===== src/rtl/swap_scheduler_if.sv =====
// rtl/swap_scheduler_if.sv - Requester, completion and register-file signals of swap_scheduler
interface swap_scheduler_if #(
  parameter int ADDR_WIDTH = 7,
  parameter int DATA_WIDTH = 8
);
  logic                  wr_valid;
  logic                  wr_ready;
  logic [ADDR_WIDTH-1:0] wr_addr;
  logic [DATA_WIDTH-1:0] wr_data;
  logic                  s0_valid;
  logic                  s0_ready;
  logic [ADDR_WIDTH-1:0] s0_addr_a;
  logic [ADDR_WIDTH-1:0] s0_addr_b;
  logic                  s1_valid;
  logic                  s1_ready;
  logic [ADDR_WIDTH-1:0] s1_addr_a;
  logic [ADDR_WIDTH-1:0] s1_addr_b;
  logic                  done;
  logic                  done_id;
  logic                  done_err;
  logic                  rf_we;
  logic [ADDR_WIDTH-1:0] rf_address_w;
  logic [DATA_WIDTH-1:0] rf_data_w;
  logic                  rf_swap;
  logic [ADDR_WIDTH-1:0] rf_address_A;
  logic [ADDR_WIDTH-1:0] rf_address_B;
  logic                  busy;

  modport master (
    output wr_valid, wr_addr, wr_data,
    output s0_valid, s0_addr_a, s0_addr_b,
    output s1_valid, s1_addr_a, s1_addr_b,
    input  wr_ready, s0_ready, s1_ready,
    input  done, done_id, done_err,
    input  rf_we, rf_address_w, rf_data_w, rf_swap, rf_address_A, rf_address_B, busy
  );

  modport slave (
    input  wr_valid, wr_addr, wr_data,
    input  s0_valid, s0_addr_a, s0_addr_b,
    input  s1_valid, s1_addr_a, s1_addr_b,
    output wr_ready, s0_ready, s1_ready,
    output done, done_id, done_err,
    output rf_we, rf_address_w, rf_data_w, rf_swap, rf_address_A, rf_address_B, busy
  );
endinterface


===== src/rtl/swap_scheduler.sv =====
// rtl/swap_scheduler.sv - Round-robin sequencer for one host write channel and two swap requesters
// Optional SWAP_SCHED_PERF_EN adds saturating swap_count/err_count outputs.
module swap_scheduler #(
  parameter int ADDR_WIDTH = 7,
  parameter int DATA_WIDTH = 8,
  parameter int SWAP_LAT   = 4
) (
  input  logic             clk,
  input  logic             reset_n,
  swap_scheduler_if.slave  bus
`ifdef SWAP_SCHED_PERF_EN
  ,
  output logic [15:0]      swap_count,
  output logic [7:0]       err_count
`endif
);

  generate
    if (SWAP_LAT < 2 || SWAP_LAT > 15) begin : g_bad_lat
      $error("swap_scheduler: SWAP_LAT must be within 2..15");
    end
  endgenerate

  typedef enum logic [2:0] {IDLE, WRITE, ISSUE, BUSY, DONE} state_t;

  localparam logic [1:0] REQ_W  = 2'd0;
  localparam logic [1:0] REQ_S1 = 2'd2;

  state_t                state;
  state_t                state_nxt;
  logic [1:0]            rr_ptr;
  logic [1:0]            gnt_idx;
  logic [1:0]            cand;
  logic [2:0]            idx_sum;
  logic [2:0]            req;
  logic                  gnt_any;
  logic                  accept;
  logic [ADDR_WIDTH-1:0] sel_a;
  logic [ADDR_WIDTH-1:0] sel_b;
  logic                  sel_legal;
  logic [3:0]            cnt;
  logic                  id_q;
  logic                  err_q;
  logic [ADDR_WIDTH-1:0] waddr_q;
  logic [DATA_WIDTH-1:0] wdata_q;
  logic [ADDR_WIDTH-1:0] a_q;
  logic [ADDR_WIDTH-1:0] b_q;

  assign req = {bus.s1_valid, bus.s0_valid, bus.wr_valid};

  // First valid requester at or after the pointer, walking W -> S0 -> S1 cyclically.
  always_comb begin
    gnt_any = 1'b0;
    gnt_idx = rr_ptr;
    cand    = 2'd0;
    idx_sum = 3'd0;
    for (int i = 0; i < 3; i++) begin
      idx_sum = {1'b0, rr_ptr} + 3'(i);
      if (idx_sum >= 3'd3) idx_sum = idx_sum - 3'd3;
      cand = idx_sum[1:0];
      if (!gnt_any && req[cand]) begin
        gnt_any = 1'b1;
        gnt_idx = cand;
      end
    end
  end

  assign accept = reset_n && (state == IDLE) && gnt_any;

  assign bus.wr_ready = accept && (gnt_idx == REQ_W);
  assign bus.s0_ready = accept && (gnt_idx == 2'd1);
  assign bus.s1_ready = accept && (gnt_idx == REQ_S1);

  assign sel_a = (gnt_idx == REQ_S1) ? bus.s1_addr_a : bus.s0_addr_a;
  assign sel_b = (gnt_idx == REQ_S1) ? bus.s1_addr_b : bus.s0_addr_b;
  // Address 0 is the engine's temporary slot, so it can never be a swap operand.
  assign sel_legal = (sel_a != sel_b) && (sel_a != '0) && (sel_b != '0);

  always_ff @(posedge clk or negedge reset_n) begin
    if (!reset_n) state <= IDLE;
    else          state <= state_nxt;
  end

  always_comb begin
    state_nxt    = state;
    bus.rf_we    = 1'b0;
    bus.rf_swap  = 1'b0;
    bus.done     = 1'b0;
    bus.done_id  = 1'b0;
    bus.done_err = 1'b0;
    bus.busy     = (state != IDLE);
    unique case (state)
      IDLE: begin
        if (accept) begin
          if (gnt_idx == REQ_W) state_nxt = WRITE;
          else if (sel_legal)   state_nxt = ISSUE;
          else                  state_nxt = DONE;
        end
      end
      WRITE: begin
        bus.rf_we = 1'b1;
        state_nxt = IDLE;
      end
      ISSUE: begin
        bus.rf_swap = 1'b1;
        state_nxt   = BUSY;
      end
      BUSY: begin
        if (cnt <= 4'd1) state_nxt = DONE;
      end
      DONE: begin
        bus.done     = 1'b1;
        bus.done_id  = id_q;
        bus.done_err = err_q;
        state_nxt    = IDLE;
      end
      default: state_nxt = IDLE;
    endcase
  end

  always_ff @(posedge clk or negedge reset_n) begin
    if (!reset_n) begin
      rr_ptr  <= REQ_W;
      waddr_q <= '0;
      wdata_q <= '0;
      a_q     <= '0;
      b_q     <= '0;
      id_q    <= 1'b0;
      err_q   <= 1'b0;
      cnt     <= '0;
    end else begin
      if (accept) begin
        rr_ptr <= (gnt_idx == REQ_S1) ? REQ_W : gnt_idx + 2'd1;
        if (gnt_idx == REQ_W) begin
          waddr_q <= bus.wr_addr;
          wdata_q <= bus.wr_data;
        end else begin
          id_q  <= (gnt_idx == REQ_S1);
          err_q <= !sel_legal;
          // Operands only change for a swap that will really be issued.
          if (sel_legal) begin
            a_q <= sel_a;
            b_q <= sel_b;
          end
        end
      end
      if (state == ISSUE)     cnt <= 4'(SWAP_LAT - 1);
      else if (state == BUSY) cnt <= cnt - 4'd1;
    end
  end

  assign bus.rf_address_w = waddr_q;
  assign bus.rf_data_w    = wdata_q;
  assign bus.rf_address_A = a_q;
  assign bus.rf_address_B = b_q;

`ifdef SWAP_SCHED_PERF_EN
  always_ff @(posedge clk or negedge reset_n) begin
    if (!reset_n) begin
      swap_count <= '0;
      err_count  <= '0;
    end else if (state == DONE) begin
      if (!err_q) begin
        if (swap_count != '1) swap_count <= swap_count + 16'd1;
      end else begin
        if (err_count != '1) err_count <= err_count + 8'd1;
      end
    end
  end
`endif

endmodule


===== src/flat_wrapper.sv =====
// flat-port wrapper written by rule: the top's interface ports become plain ports
module swap_scheduler_flat 
#(
  parameter int ADDR_WIDTH = 7,
  parameter int DATA_WIDTH = 8,
  parameter int SWAP_LAT   = 4
)
  (clk, reset_n, bus_wr_valid, bus_wr_addr, bus_wr_data, bus_s0_valid, bus_s0_addr_a, bus_s0_addr_b, bus_s1_valid, bus_s1_addr_a, bus_s1_addr_b, bus_wr_ready, bus_s0_ready, bus_s1_ready, bus_done, bus_done_id, bus_done_err, bus_rf_we, bus_rf_address_w, bus_rf_data_w, bus_rf_swap, bus_rf_address_A, bus_rf_address_B, bus_busy);
  swap_scheduler_if #(.ADDR_WIDTH(ADDR_WIDTH), .DATA_WIDTH(DATA_WIDTH)) bus_i ();
  input  logic clk;
  input  logic reset_n;
  input wire logic [$bits(bus_i.wr_valid)-1:0] bus_wr_valid;
  input wire logic [$bits(bus_i.wr_addr)-1:0] bus_wr_addr;
  input wire logic [$bits(bus_i.wr_data)-1:0] bus_wr_data;
  input wire logic [$bits(bus_i.s0_valid)-1:0] bus_s0_valid;
  input wire logic [$bits(bus_i.s0_addr_a)-1:0] bus_s0_addr_a;
  input wire logic [$bits(bus_i.s0_addr_b)-1:0] bus_s0_addr_b;
  input wire logic [$bits(bus_i.s1_valid)-1:0] bus_s1_valid;
  input wire logic [$bits(bus_i.s1_addr_a)-1:0] bus_s1_addr_a;
  input wire logic [$bits(bus_i.s1_addr_b)-1:0] bus_s1_addr_b;
  output wire logic [$bits(bus_i.wr_ready)-1:0] bus_wr_ready;
  output wire logic [$bits(bus_i.s0_ready)-1:0] bus_s0_ready;
  output wire logic [$bits(bus_i.s1_ready)-1:0] bus_s1_ready;
  output wire logic [$bits(bus_i.done)-1:0] bus_done;
  output wire logic [$bits(bus_i.done_id)-1:0] bus_done_id;
  output wire logic [$bits(bus_i.done_err)-1:0] bus_done_err;
  output wire logic [$bits(bus_i.rf_we)-1:0] bus_rf_we;
  output wire logic [$bits(bus_i.rf_address_w)-1:0] bus_rf_address_w;
  output wire logic [$bits(bus_i.rf_data_w)-1:0] bus_rf_data_w;
  output wire logic [$bits(bus_i.rf_swap)-1:0] bus_rf_swap;
  output wire logic [$bits(bus_i.rf_address_A)-1:0] bus_rf_address_A;
  output wire logic [$bits(bus_i.rf_address_B)-1:0] bus_rf_address_B;
  output wire logic [$bits(bus_i.busy)-1:0] bus_busy;
  assign bus_i.wr_valid = bus_wr_valid;
  assign bus_i.wr_addr = bus_wr_addr;
  assign bus_i.wr_data = bus_wr_data;
  assign bus_i.s0_valid = bus_s0_valid;
  assign bus_i.s0_addr_a = bus_s0_addr_a;
  assign bus_i.s0_addr_b = bus_s0_addr_b;
  assign bus_i.s1_valid = bus_s1_valid;
  assign bus_i.s1_addr_a = bus_s1_addr_a;
  assign bus_i.s1_addr_b = bus_s1_addr_b;
  assign bus_wr_ready = bus_i.wr_ready;
  assign bus_s0_ready = bus_i.s0_ready;
  assign bus_s1_ready = bus_i.s1_ready;
  assign bus_done = bus_i.done;
  assign bus_done_id = bus_i.done_id;
  assign bus_done_err = bus_i.done_err;
  assign bus_rf_we = bus_i.rf_we;
  assign bus_rf_address_w = bus_i.rf_address_w;
  assign bus_rf_data_w = bus_i.rf_data_w;
  assign bus_rf_swap = bus_i.rf_swap;
  assign bus_rf_address_A = bus_i.rf_address_A;
  assign bus_rf_address_B = bus_i.rf_address_B;
  assign bus_busy = bus_i.busy;
  swap_scheduler #(.ADDR_WIDTH(ADDR_WIDTH), .DATA_WIDTH(DATA_WIDTH), .SWAP_LAT(SWAP_LAT)) u_core (.clk(clk), .reset_n(reset_n), .bus(bus_i));
endmodule

===== config.mk =====
export PLATFORM = ihp-sg13g2
export DESIGN_NAME = swap_scheduler_flat
export DESIGN_NICKNAME = d
export VERILOG_FILES = /design/src/rtl/swap_scheduler_if.sv /design/src/rtl/swap_scheduler.sv /design/src/flat_wrapper.sv
export SDC_FILE = /design/constraint.sdc
export NUM_CORES = 1
export LEC_CHECK = 0
export ABC_AREA = 0
export BUFFER_PORTS_ARGS = -buffer_cell sg13g2_buf_2
export CORE_UTILIZATION = 55
export CTS_CLUSTER_DIAMETER = 50
export DETAILED_ROUTE_END_ITERATION = 16
export GPL_TIMING_DRIVEN = 0
export PLACE_DENSITY = 0.88
export SYNTH_ARGS = -nofsm -noshare
export SYNTH_HDL_FRONTEND = slang
export SYNTH_SLANG_ARGS = --single-unit

===== constraint.sdc =====
create_clock -name clk -period 3.4 [get_ports clk]
set_input_delay 0.85 -clock clk [delete_from_list [all_inputs] [get_ports clk]]
set_output_delay 0.85 -clock clk [all_outputs]
set_load 0.02 [all_outputs]

* Word level (Yosys, flattened, before mapping)
Index checks and enable logic that the tools add are counted.
Word-level totals: flip-flop bits (word level) 40, bits in latches 0, RAM bits 0, ROM bits 0, logic and storage cells 85, memories 0
Cells by class: $add $sub $neg 7, multiply operators 0, divide/modulo/power cells 0, magnitude comparators 7, equal/unequal tests 9, shifts and indexed selects 0, mux-type cells 30, bitwise gates (word level) 1, reduce and logical (&&, ||, !) cells 22
Operator list (number):
- 2-bit two-way mux | 7
- 7-bit two-way mux | 2
- 7-bit nonzero test | 2
- 3-bit two-way mux | 4
- 1-bit two-way mux | 11
- 1-bit logical AND | 9
- 2-bit by 3-bit less-than comparator with 1-bit output (second input constant) | 3
- 3-bit one-hot mux with 3 select lines | 1
- 4-bit two-way mux | 2
- 7-bit inequality test | 1
- 1-bit binary-select mux with 2-bit select | 3
- 3-bit by 2-bit equality test with 1-bit output (second input constant) | 2
- 3-bit by 2-bit greater-or-equal comparator with 1-bit output (second input constant) | 2
- 2-bit AND reduction | 3
- 2-bit subtractor (second input constant) | 3
- 4-bit by 1-bit <= comparator with 1-bit output (second input constant) | 1
- 2-bit by 1-bit inequality test with 1-bit output (second input constant) | 2
- 4-bit by 1-bit subtractor with 4-bit output (second input constant) | 1
- 2-bit by 1-bit adder with 3-bit output (second input constant) | 1
- 2-bit by 2-bit adder with 3-bit output (second input constant) | 1
- 3-bit by 1-bit equality test with 1-bit output (second input constant) | 1
- 3-bit equality test (second input constant) | 1
- 1-bit logical NOT | 3
- 3-bit logical NOT | 1
- 9 further kinds | 9

* Logic depth before layout (Yosys ltp)
Gate-level depths: netlist of run 1.
depth after elaboration 20, gate-level depth with buffers 8, mapped depth without buffers 6

* Worst setup path before layout of run 1
No wires, ideal clock.
kind input-to-output, start in bus_s0_valid, end out bus_wr_ready, data arrival time 1.591 ns, data required time 2.550 ns, path slack 0.959 ns, stages on the path 7, path buffers 1, cells stage by stage nor2_1 > o21ai_1 > a21o_1 > nand2_1 > nand2_2 > buf_4 > inv_1
On the way: longest elaborated chain between the ends 11, elaborated cells on any way between the ends 19, those cells by class 12 x mux; 7 x reduce/logical
Ends and longest elaborated chain:
- start, declared | RTL line flat_wrapper.sv:15 | input wire logic [$bits(bus_i.s0_valid)-1:0] bus_s0_valid;
- 1-bit binary-select mux with 2-bit select | RTL line swap_scheduler.sv:61 | if (!gnt_any && req[cand]) begin
- 1-bit two-way mux (implied by the code) | RTL line swap_scheduler.sv:61
- 1-bit two-way mux | RTL line swap_scheduler.sv:61
- 1-bit logical NOT | RTL line swap_scheduler.sv:61
- 1-bit logical AND | RTL line swap_scheduler.sv:61
- 1-bit two-way mux | RTL line swap_scheduler.sv:61
- 1-bit logical NOT | RTL line swap_scheduler.sv:61
- 1-bit logical AND | RTL line swap_scheduler.sv:61
- 2-bit two-way mux / 1-bit two-way mux (equally long branches) | RTL line swap_scheduler.sv:61
- 2-bit logical NOT / 1-bit logical AND (equally long branches) | RTL line swap_scheduler.sv:70, swap_scheduler.sv:68
- 1-bit logical AND (*) | RTL line swap_scheduler.sv:70 | assign bus.wr_ready = accept && (gnt_idx == REQ_W);
- end, declared | RTL line flat_wrapper.sv:21 | output wire logic [$bits(bus_i.wr_ready)-1:0] bus_wr_ready;
Every way passes the cells marked *; elsewhere a longest branch is shown, timed or not. The select of a mux whose other input is x is not followed.

* Final worst setup path of run 1
start in bus_s1_valid, end out bus_wr_ready
On the way: longest elaborated chain between the ends 11, elaborated cells on any way between the ends 19, those cells by class 12 x mux; 7 x reduce/logical
Ends and longest elaborated chain:
- start, declared | RTL line flat_wrapper.sv:18 | input wire logic [$bits(bus_i.s1_valid)-1:0] bus_s1_valid;
- 1-bit binary-select mux with 2-bit select | RTL line swap_scheduler.sv:61
- 1-bit two-way mux (implied by the code) | RTL line swap_scheduler.sv:61
- 1-bit two-way mux | RTL line swap_scheduler.sv:61
- 1-bit logical NOT | RTL line swap_scheduler.sv:61
- 1-bit logical AND | RTL line swap_scheduler.sv:61
- 1-bit two-way mux | RTL line swap_scheduler.sv:61
- 1-bit logical NOT | RTL line swap_scheduler.sv:61
- 1-bit logical AND | RTL line swap_scheduler.sv:61
- 2-bit two-way mux / 1-bit two-way mux (equally long branches) | RTL line swap_scheduler.sv:61
- 2-bit logical NOT / 1-bit logical AND (equally long branches) | RTL line swap_scheduler.sv:70, swap_scheduler.sv:68
- 1-bit logical AND (*) | RTL line swap_scheduler.sv:70
Marks and branches as above.

==> metrics.log, run 1 <==
INFO  metric worst-endpoint-required = approximately 2.6 ns
INFO  metric clkLatencyLatePin = 0.22 ns
INFO  metric path_cells = buf_2 > nor2_1 > o21ai_1 > a21o_1 > nand2_1 > nand2_2 > buf_4 > buf_1 > inv_1 > buf_2
INFO  metric dr_total_vias = 1776
INFO  metric finalWeightedCongestion = slightly below 0.6
INFO  metric max_slew.worst_pin.slew = about 0.25 ns
INFO  metric pre_cts_slack = about 0.5 ns
INFO  metric cts_hold_buf = 0
INFO  metric grt_max_degree = 9
INFO  metric finalWorstSetupSlack = 0.5045 ns
INFO  metric cts-htree-levels = 3
INFO  metric vias_per_cell = 5.920
INFO  metric postCtsSetupRepairBufs = 0
INFO  metric tritoncts_num_sinks = 40
INFO  metric start_util = around three fifths
INFO  metric num_tap_cells = 0
INFO  metric crit_type = in2out
INFO  metric io_buffer_count = 85
INFO  metric critical_path.startpoint_type = input pin
INFO  metric overall_routed_net_length = 8185 µm
INFO  metric power_density = slightly below 400 mW/mm²
INFO  metric accumulated_negative_setup_slack = 0 ns
INFO  metric die_width = around 120 µm
INFO  metric synthDistinctLibCells = 29
INFO  metric min_path_type = reg2reg
INFO  metric final_layout_size_suffix_gt1_share = 34.33%
INFO  metric cts_clk_pin_slew_worst_paths = 0.04 ns
INFO  metric drv_fanout = 0
INFO  metric worst-endpoint-arrival = 2.05 ns
INFO  metric maxCapViolCount = 0
INFO  metric critPathSlowestCell = sg13g2_buf_1
INFO  metric detail-route-antenna-nets = 0
INFO  metric sequentialPowerShare = 54.2%
INFO  metric place.detailed.instances = about 290
INFO  metric synth.ff_latch_count = 40
INFO  metric finalClockSkew = 0.002794 ns
INFO  metric syn-num-nets = 244
INFO  metric syn_to_final_growth = 25.01%
INFO  metric drt_drc_violations_left = 0
INFO  metric timing.critical_path.buf_inv = 5
INFO  metric path_common_cell = sg13g2_buf_2
INFO  metric power.combinational.fraction = 35.5%
INFO  metric yosysWarnings = 1
INFO  metric final_core_util = between 70% and 80%
INFO  metric slew_headroom = around 90%
INFO  metric grt_usage = 7.972%
INFO  metric number_of_antenna_violations_at_the_first_check_in_global_routing = 0
INFO  metric io_pins = 86
INFO  metric postLayoutCellArea = 0.004870 mm²
INFO  metric leakage = between 100 and 150 nW
INFO  metric finalHoldViolations = 0
INFO  metric synthesis.instances = 196
INFO  metric mappedNetlistArea = ~0.0039 mm²
INFO  metric layoutNonFillerInstCount = 300
INFO  metric critical_path.endpoint_type = primary output
INFO  metric clock_tree_from_tritoncts = done
INFO  metric first_iter_violations = between 80 and 90
INFO  metric grt_first_pass_wirelength = roughly 12000 µm
INFO  metric result_of_the_run = finished clean
INFO  metric timing.critical_path.max_delay_family = buffers and inverters
INFO  metric fmax = 345.4 MHz
INFO  metric rows = 21
INFO  metric drtPass1Iterations = 4
INFO  metric finalMaxSlewViolations = 0
INFO  metric final_nets = 350
INFO  metric syn_area_per_cell = 19.88 µm²
INFO  metric die_area = 0.01420 mm²
INFO  metric clockRootBuffer = sg13g2_buf_4
INFO  metric totalPowerFinal = 1.897 mW
INFO  metric peakVddDrop = between 2 and 2.5 mV
INFO  metric seq_area_frac_synth = 50.31%
INFO  metric post-dp-hpwl = 6855 µm
INFO  metric intPower = around 1.4 mW
INFO  metric grt_setup_unrepaired = no
INFO  metric timing.final.crit_share = 85.16%
INFO  metric place_area = 0.004739 mm²
INFO  metric core = 0.006630 mm²
INFO  metric globalRoute.totalOverflow = 0
INFO  metric final_period_minus_worst_setup_slack = 2.895 ns
INFO  metric net-switching-power = 0.5220 mW
INFO  metric cp_max_fo = 8
INFO  metric cts-buffers-inserted = 9
INFO  metric cpPeakStageDelay = 0.20 ns
INFO  metric power.share.clock = about a tenth
INFO  metric floorplan.die.height = 119.2 µm
INFO  metric first_global_vias = 1872
INFO  metric insertedDiodeCount = 0
INFO  metric post_cts.resized_instances = 0
INFO  metric switching_share = approximately 28%
INFO  metric avgRoutedWirePerCell = 27.28 µm
INFO  metric cts_max_path_buffers = 2
INFO  metric final.hold.worst_slack = around 0.32 ns
INFO  metric finalSetupViolCount = 0
==> cell families (layout without fill, tap and decap cells) <==
logic type / after synthesis / after routing / share of synthesized area [%]
xor gates and xnor gates: 14 / 14 / 5.217
AOI/OAI and AO/OA: 27 / 27 / 7.121
muxes: 47 / 47 / 21.94
DFF: 40 / 40 / 50.31
buffers and inverters: 16 / 120 / 3.307
and+or+nand+nor: 52 / 52 / 12.11
==> state kept, by name (all words and copies together), names as in the netlist <==
name                     flops
u_core.bus.rf_data_w         8
u_core.bus.rf_address_A      7
u_core.bus.rf_address_B      7
u_core.bus.rf_address_w      7
u_core.cnt                   4
u_core.state                 3
u_core.rr_ptr                2
u_core.err_q                 1
u_core.id_q                  1
==> metal layers <==
metal   track usage [%]  up-vias  wire [µm]
Metal5                0        -          0
Metal4                0        0        203
Metal2            19.61      805       4067
Metal3            13.04       31       3914
Metal1                -      940          -
==> power groups by stage <==
stage,Combinational [mW],Sequential (mW),Clock (mW)
after floorplan,0.337,1.12,0
after global placement,0.660,1.03,0
after detailed placement,0.681,1.04,0
after CTS,0.684,1.03,0.199
after global routing,0.730,1.05,0.217
final,0.674,1.03,0.195
==> synthesized netlist by cell type <==
master / n / area share, %
sg13g2_nand4_1: 3 / 0.84
sg13g2_inv_2: 1 / 0.19
sg13g2_a21oi_2: 1 / 0.37
sg13g2_mux2_1: 46 / 21
sg13g2_buf_1: 2 / 0.37
sg13g2_nor3_2: 1 / 0.42
sg13g2_o21ai_1: 9 / 2.1
sg13g2_a21oi_1: 7 / 1.6
sg13g2_or3_1: 1 / 0.33
sg13g2_nor2b_1: 2 / 0.47
sg13g2_nand3_1: 3 / 0.70
sg13g2_dfrbpq_1: 40 / 50
sg13g2_and2_1: 5 / 1.2
sg13g2_nor4_1: 6 / 1.7
sg13g2_nor2_1: 10 / 1.9
sg13g2_a221oi_1: 1 / 0.37
sg13g2_a21o_1: 3 / 0.98
sg13g2_inv_1: 10 / 1.4
sg13g2_nand2_2: 1 / 0.28
sg13g2_nand2_1: 7 / 1.3
sg13g2_nor2_2: 1 / 0.28
sg13g2_mux2_2: 1 / 0.51
sg13g2_buf_8: 1 / 0.61
sg13g2_xnor2_1: 14 / 5.2
sg13g2_nor3_1: 7 / 1.6
sg13g2_buf_4: 2 / 0.75
sg13g2_a22oi_1: 6 / 1.7
sg13g2_nand2b_1: 4 / 0.93
sg13g2_or2_1: 1 / 0.23
==> worst reg2reg max path: stages (launching register included) <==
cell and delay, ns:
sg13g2_dfrbpq_1 0.21, sg13g2_nor2b_1 0.13, sg13g2_o21ai_1 0.08, sg13g2_o21ai_1 0.06, sg13g2_buf_4 0.15, sg13g2_mux2_2 0.21, sg13g2_nor2_2 0.16, sg13g2_buf_8 0.12
sg13g2_buf_1 0.22, sg13g2_mux2_1 0.22
==> area by class of cell <==
type / instances / area, µm²
sequential: 40 / 1960
multi-input combinational: 140 / 1807
fill: 291 / 1760
timing repair buffer: 95 / 843.7
clock buffer: 9 / 130.6
buffer: 5 / 67.13
inverter: 11 / 61.69
==> worst paths after layout <==
kind                                        from                         end  slack (ns)  cells after the start
worst max-delay path                bus_s1_valid                bus_wr_ready        0.50                     10
worst min-delay path                 u_core.id_q                 u_core.id_q        0.32                      1
max in group asynchronous                reset_n  u_core.bus.rf_address_A[4]        1.80                      4
worst max register to register  u_core.rr_ptr[0]  u_core.bus.rf_address_A[1]        1.72                      9
worst min register to register       u_core.id_q                 u_core.id_q        0.32                      1
min in group asynchronous                reset_n  u_core.bus.rf_address_A[2]        1.00                      2
==> cells in the final DEF (no fill, tap or decap), types with 2 or more instances in the layout <==
cell,instances
sg13g2_buf_2,85
sg13g2_mux2_1,46
sg13g2_dfrbpq_1,40
sg13g2_xnor2_1,14
sg13g2_buf_1,12
sg13g2_buf_4,11
sg13g2_inv_1,10
sg13g2_nor2_1,10
sg13g2_o21ai_1,9
sg13g2_nand2_1,7
sg13g2_a21oi_1,7
sg13g2_nor3_1,7
sg13g2_a22oi_1,6
sg13g2_nor4_1,6
sg13g2_and2_1,5
sg13g2_nand2b_1,4
sg13g2_a21o_1,3
sg13g2_nand3_1,3
sg13g2_nand4_1,3
sg13g2_nor2b_1,2
Power figures use the tool's default switching activity.
==> run 2: changes to the inputs <==
--- a/config.mk
+++ b/config.mk
@@ -6,12 +6,13 @@
 export NUM_CORES = 1
 export LEC_CHECK = 0
 export ABC_AREA = 0
+export ABC_CLOCK_PERIOD_IN_PS = 3400
 export BUFFER_PORTS_ARGS = -buffer_cell sg13g2_buf_2
-export CORE_UTILIZATION = 55
+export CORE_UTILIZATION = 50
 export CTS_CLUSTER_DIAMETER = 50
 export DETAILED_ROUTE_END_ITERATION = 16
 export GPL_TIMING_DRIVEN = 0
-export PLACE_DENSITY = 0.88
+export PLACE_DENSITY = 0.81
 export SYNTH_ARGS = -nofsm -noshare
 export SYNTH_HDL_FRONTEND = slang
 export SYNTH_SLANG_ARGS = --single-unit
==> metrics.log, run 2 (same netlist as run 1, synthesis figures left out) <==
INFO  metric grt_usage = 7.415% (-0.56 points)
INFO  metric cts-buffers-inserted = 9 (unchanged)
INFO  metric result_of_the_run = finished clean
INFO  metric grt_setup_unrepaired = no
INFO  metric path_cells = buf_2 > buf_1 > inv_1 > a21oi_2 > and2_1 > nand2_2 > buf_4 > buf_1 > inv_1 > buf_2
INFO  metric leakage = 185.4 nW (+27%)
INFO  metric critical_path.startpoint_type = input pin
INFO  metric drv_fanout = 0 (unchanged)
INFO  metric min_delay_path_depth = 1 (unchanged)
INFO  metric vias_per_cell = 5.927 (+0.11%)
INFO  metric finalClockSkew = 0.004040 ns (+0.001246 ns)
INFO  metric drt_drc_violations_left = 0 (unchanged)
INFO  metric regToRegStartpoint = u_core.rr_ptr[0]
INFO  metric critical_path.endpoint_type = primary output
INFO  metric max_slew.worst_pin.slew = 0.2550 ns (+0.004400 ns)
INFO  metric floorplan.die.height = 123.3 µm (+3.4%)
INFO  metric grt_first_pass_wirelength = 12380 µm (+0.76%)
INFO  metric dr_total_vias = 1778 (+0.11%)
INFO  metric slew_headroom = 89.83% (-0.18 points)
INFO  metric final_layout_size_suffix_gt1_share = 34.33% (unchanged)
INFO  metric cts_clk_pin_slew_worst_paths = 0.04 ns (about the same)
INFO  metric finalSetupViolCount = 0 (unchanged)
INFO  metric finalMaxSlewViolations = 0 (unchanged)
INFO  metric grt_max_degree = 9 (unchanged)
INFO  metric final.hold.worst_slack = 0.3123 ns (-0.002978 ns)
INFO  metric io_buffer_count = 85 (unchanged)
INFO  metric fmax = 345.7 MHz (about the same)
INFO  metric post-dp-hpwl = 6641 µm (-3.1%)
INFO  metric overall_routed_net_length = 8057 µm (-1.6%)
INFO  metric cts_max_path_buffers = 2 (unchanged)
INFO  metric detail-route-antenna-nets = 0 (unchanged)
INFO  metric io_pins = 86 (unchanged)
INFO  metric tritoncts_num_sinks = 40 (unchanged)
INFO  metric final_period_minus_worst_setup_slack = 2.893 ns (-0.002842 ns)
INFO  metric avgRoutedWirePerCell = 26.86 µm (-1.6%)
INFO  metric critPathSlowestCell = sg13g2_buf_1
INFO  metric most-common-layout-cells = sg13g2_buf_2, sg13g2_mux2_1, sg13g2_dfrbpq_1
INFO  metric largest_register_ffs = 8 (unchanged)
INFO  metric start_util = 53.33% (-5.4 points)
INFO  metric cts-htree-levels = 3 (unchanged)
INFO  metric worstHoldEndpoint = u_core.id_q
INFO  metric crit_type = in2out
INFO  metric postCtsSetupRepairBufs = 0 (unchanged)
INFO  metric num_tap_cells = 0 (unchanged)
INFO  metric syn_to_final_growth = 25.01% (unchanged)
INFO  metric rrSetupSlack = 1.71 ns (about the same)
INFO  metric maxCapViolCount = 0 (unchanged)
INFO  metric worst-endpoint-arrival = 2.04 ns (about the same)
INFO  metric cp_max_fo = 8 (unchanged)
INFO  metric rows = 22 (+4.8%)
INFO  metric post_cts.resized_instances = 0 (unchanged)
INFO  metric accumulated_negative_setup_slack = 0 ns (unchanged)
INFO  metric most_common_cell_after_layout_fill_and_taps_aside = sg13g2_buf_2
INFO  metric reg2reg_depth = 9 (unchanged)
INFO  metric power_density = 388.9 mW/mm² (-0.19%)
INFO  metric drtPass1Iterations = 4 (unchanged)
INFO  metric clock_tree_from_tritoncts = done
INFO  metric globalRoute.totalOverflow = 0 (unchanged)
INFO  metric core = 0.007305 mm² (+10%)
INFO  metric die_width = 123.3 µm (+3.4%)
INFO  metric rr_endpoint = u_core.bus.rf_address_A[1]
INFO  metric worst-endpoint-required = 2.55 ns (about the same)
INFO  metric holdCritStartpoint = u_core.id_q
INFO  metric min_path_type = reg2reg
INFO  metric final_nets = 350 (unchanged)
INFO  metric die_area = 0.01519 mm² (+7.0%)
INFO  metric timing.final.crit_share = 85.08% (about the same)
INFO  metric first_iter_violations = 89 (unchanged)
INFO  metric insertedDiodeCount = 0 (unchanged)
INFO  metric first_global_vias = 1953 (+4.3%)
INFO  metric clkLatencyLatePin = 0.23 ns (about the same)
INFO  metric peakVddDrop = 2.387 mV (+15%)
INFO  metric final_core_util = 66.67% (-6.8 points)
INFO  metric clockRootBuffer = sg13g2_buf_4
INFO  metric cpPeakStageDelay = 0.20 ns (about the same)
INFO  metric number_of_antenna_violations_at_the_first_check_in_global_routing = 0 (unchanged)
INFO  metric finalHoldViolations = 0 (unchanged)
INFO  metric cts_hold_buf = 0 (unchanged)
INFO  metric finalWeightedCongestion = 0.5690 (-3.2%)
-- run 2: cell counts in the layout (fill, tap and decap cells not counted) --
No cell type changed its count.
-- run 2: worst max-delay path by stage --
stage	from	end	slack (ns)	cells after the start
after global placement	reset_n	bus_wr_ready	0.44	8
after floorplan	bus_s0_valid	bus_wr_ready	0.96	7
final	reset_n	bus_wr_ready	0.51	10
after global routing	reset_n	bus_wr_ready	0.39	10
after CTS	reset_n	bus_wr_ready	0.48	10
after detailed placement	reset_n	bus_wr_ready	0.48	10
-- run 2: through the flow --
stage	power, mW	area [µm²]	worst slack [ns]	cells
after floorplan	1.452	3896	0.9588	196
after global placement	1.690	4667	0.4368	281
after detailed placement	1.713	4739	0.4800	291
after CTS	1.913	4870	0.4764	300
after global routing	1.996	4870	0.3866	300
final	1.894	4870	0.5074	300
-- run 2: area by class of cell --
class | instances | area (µm²)
timing repair buffer | 95 | 843.7
fill | 355 | 2435
clock buffer | 9 | 130.6
buffer | 5 | 67.13
sequential | 40 | 1960
inverter | 11 | 61.69
multi-input combinational | 140 | 1807
-- run 2: where the power goes --
part | switching [mW] | internal (mW)
combinational | 0.332 | 0.339
sequential | 0.0861 | 0.940
clock | 0.100 | 0.0969
-- run 2: layer usage --
layer	GRT usage, %	wire length (µm)	vias to the layer above
Metal4	0	152	0
Metal3	13.45	4113	30
Metal5	0	0	-
Metal1	-	-	942
Metal2	16.53	3791	806
-- run 2: worst max-delay path: cells and delay by family --
family | cells | cell delay [ns]
compound gates | 1 | 0.08
simple gates | 2 | 0.29
buf+inv | 7 | 0.81
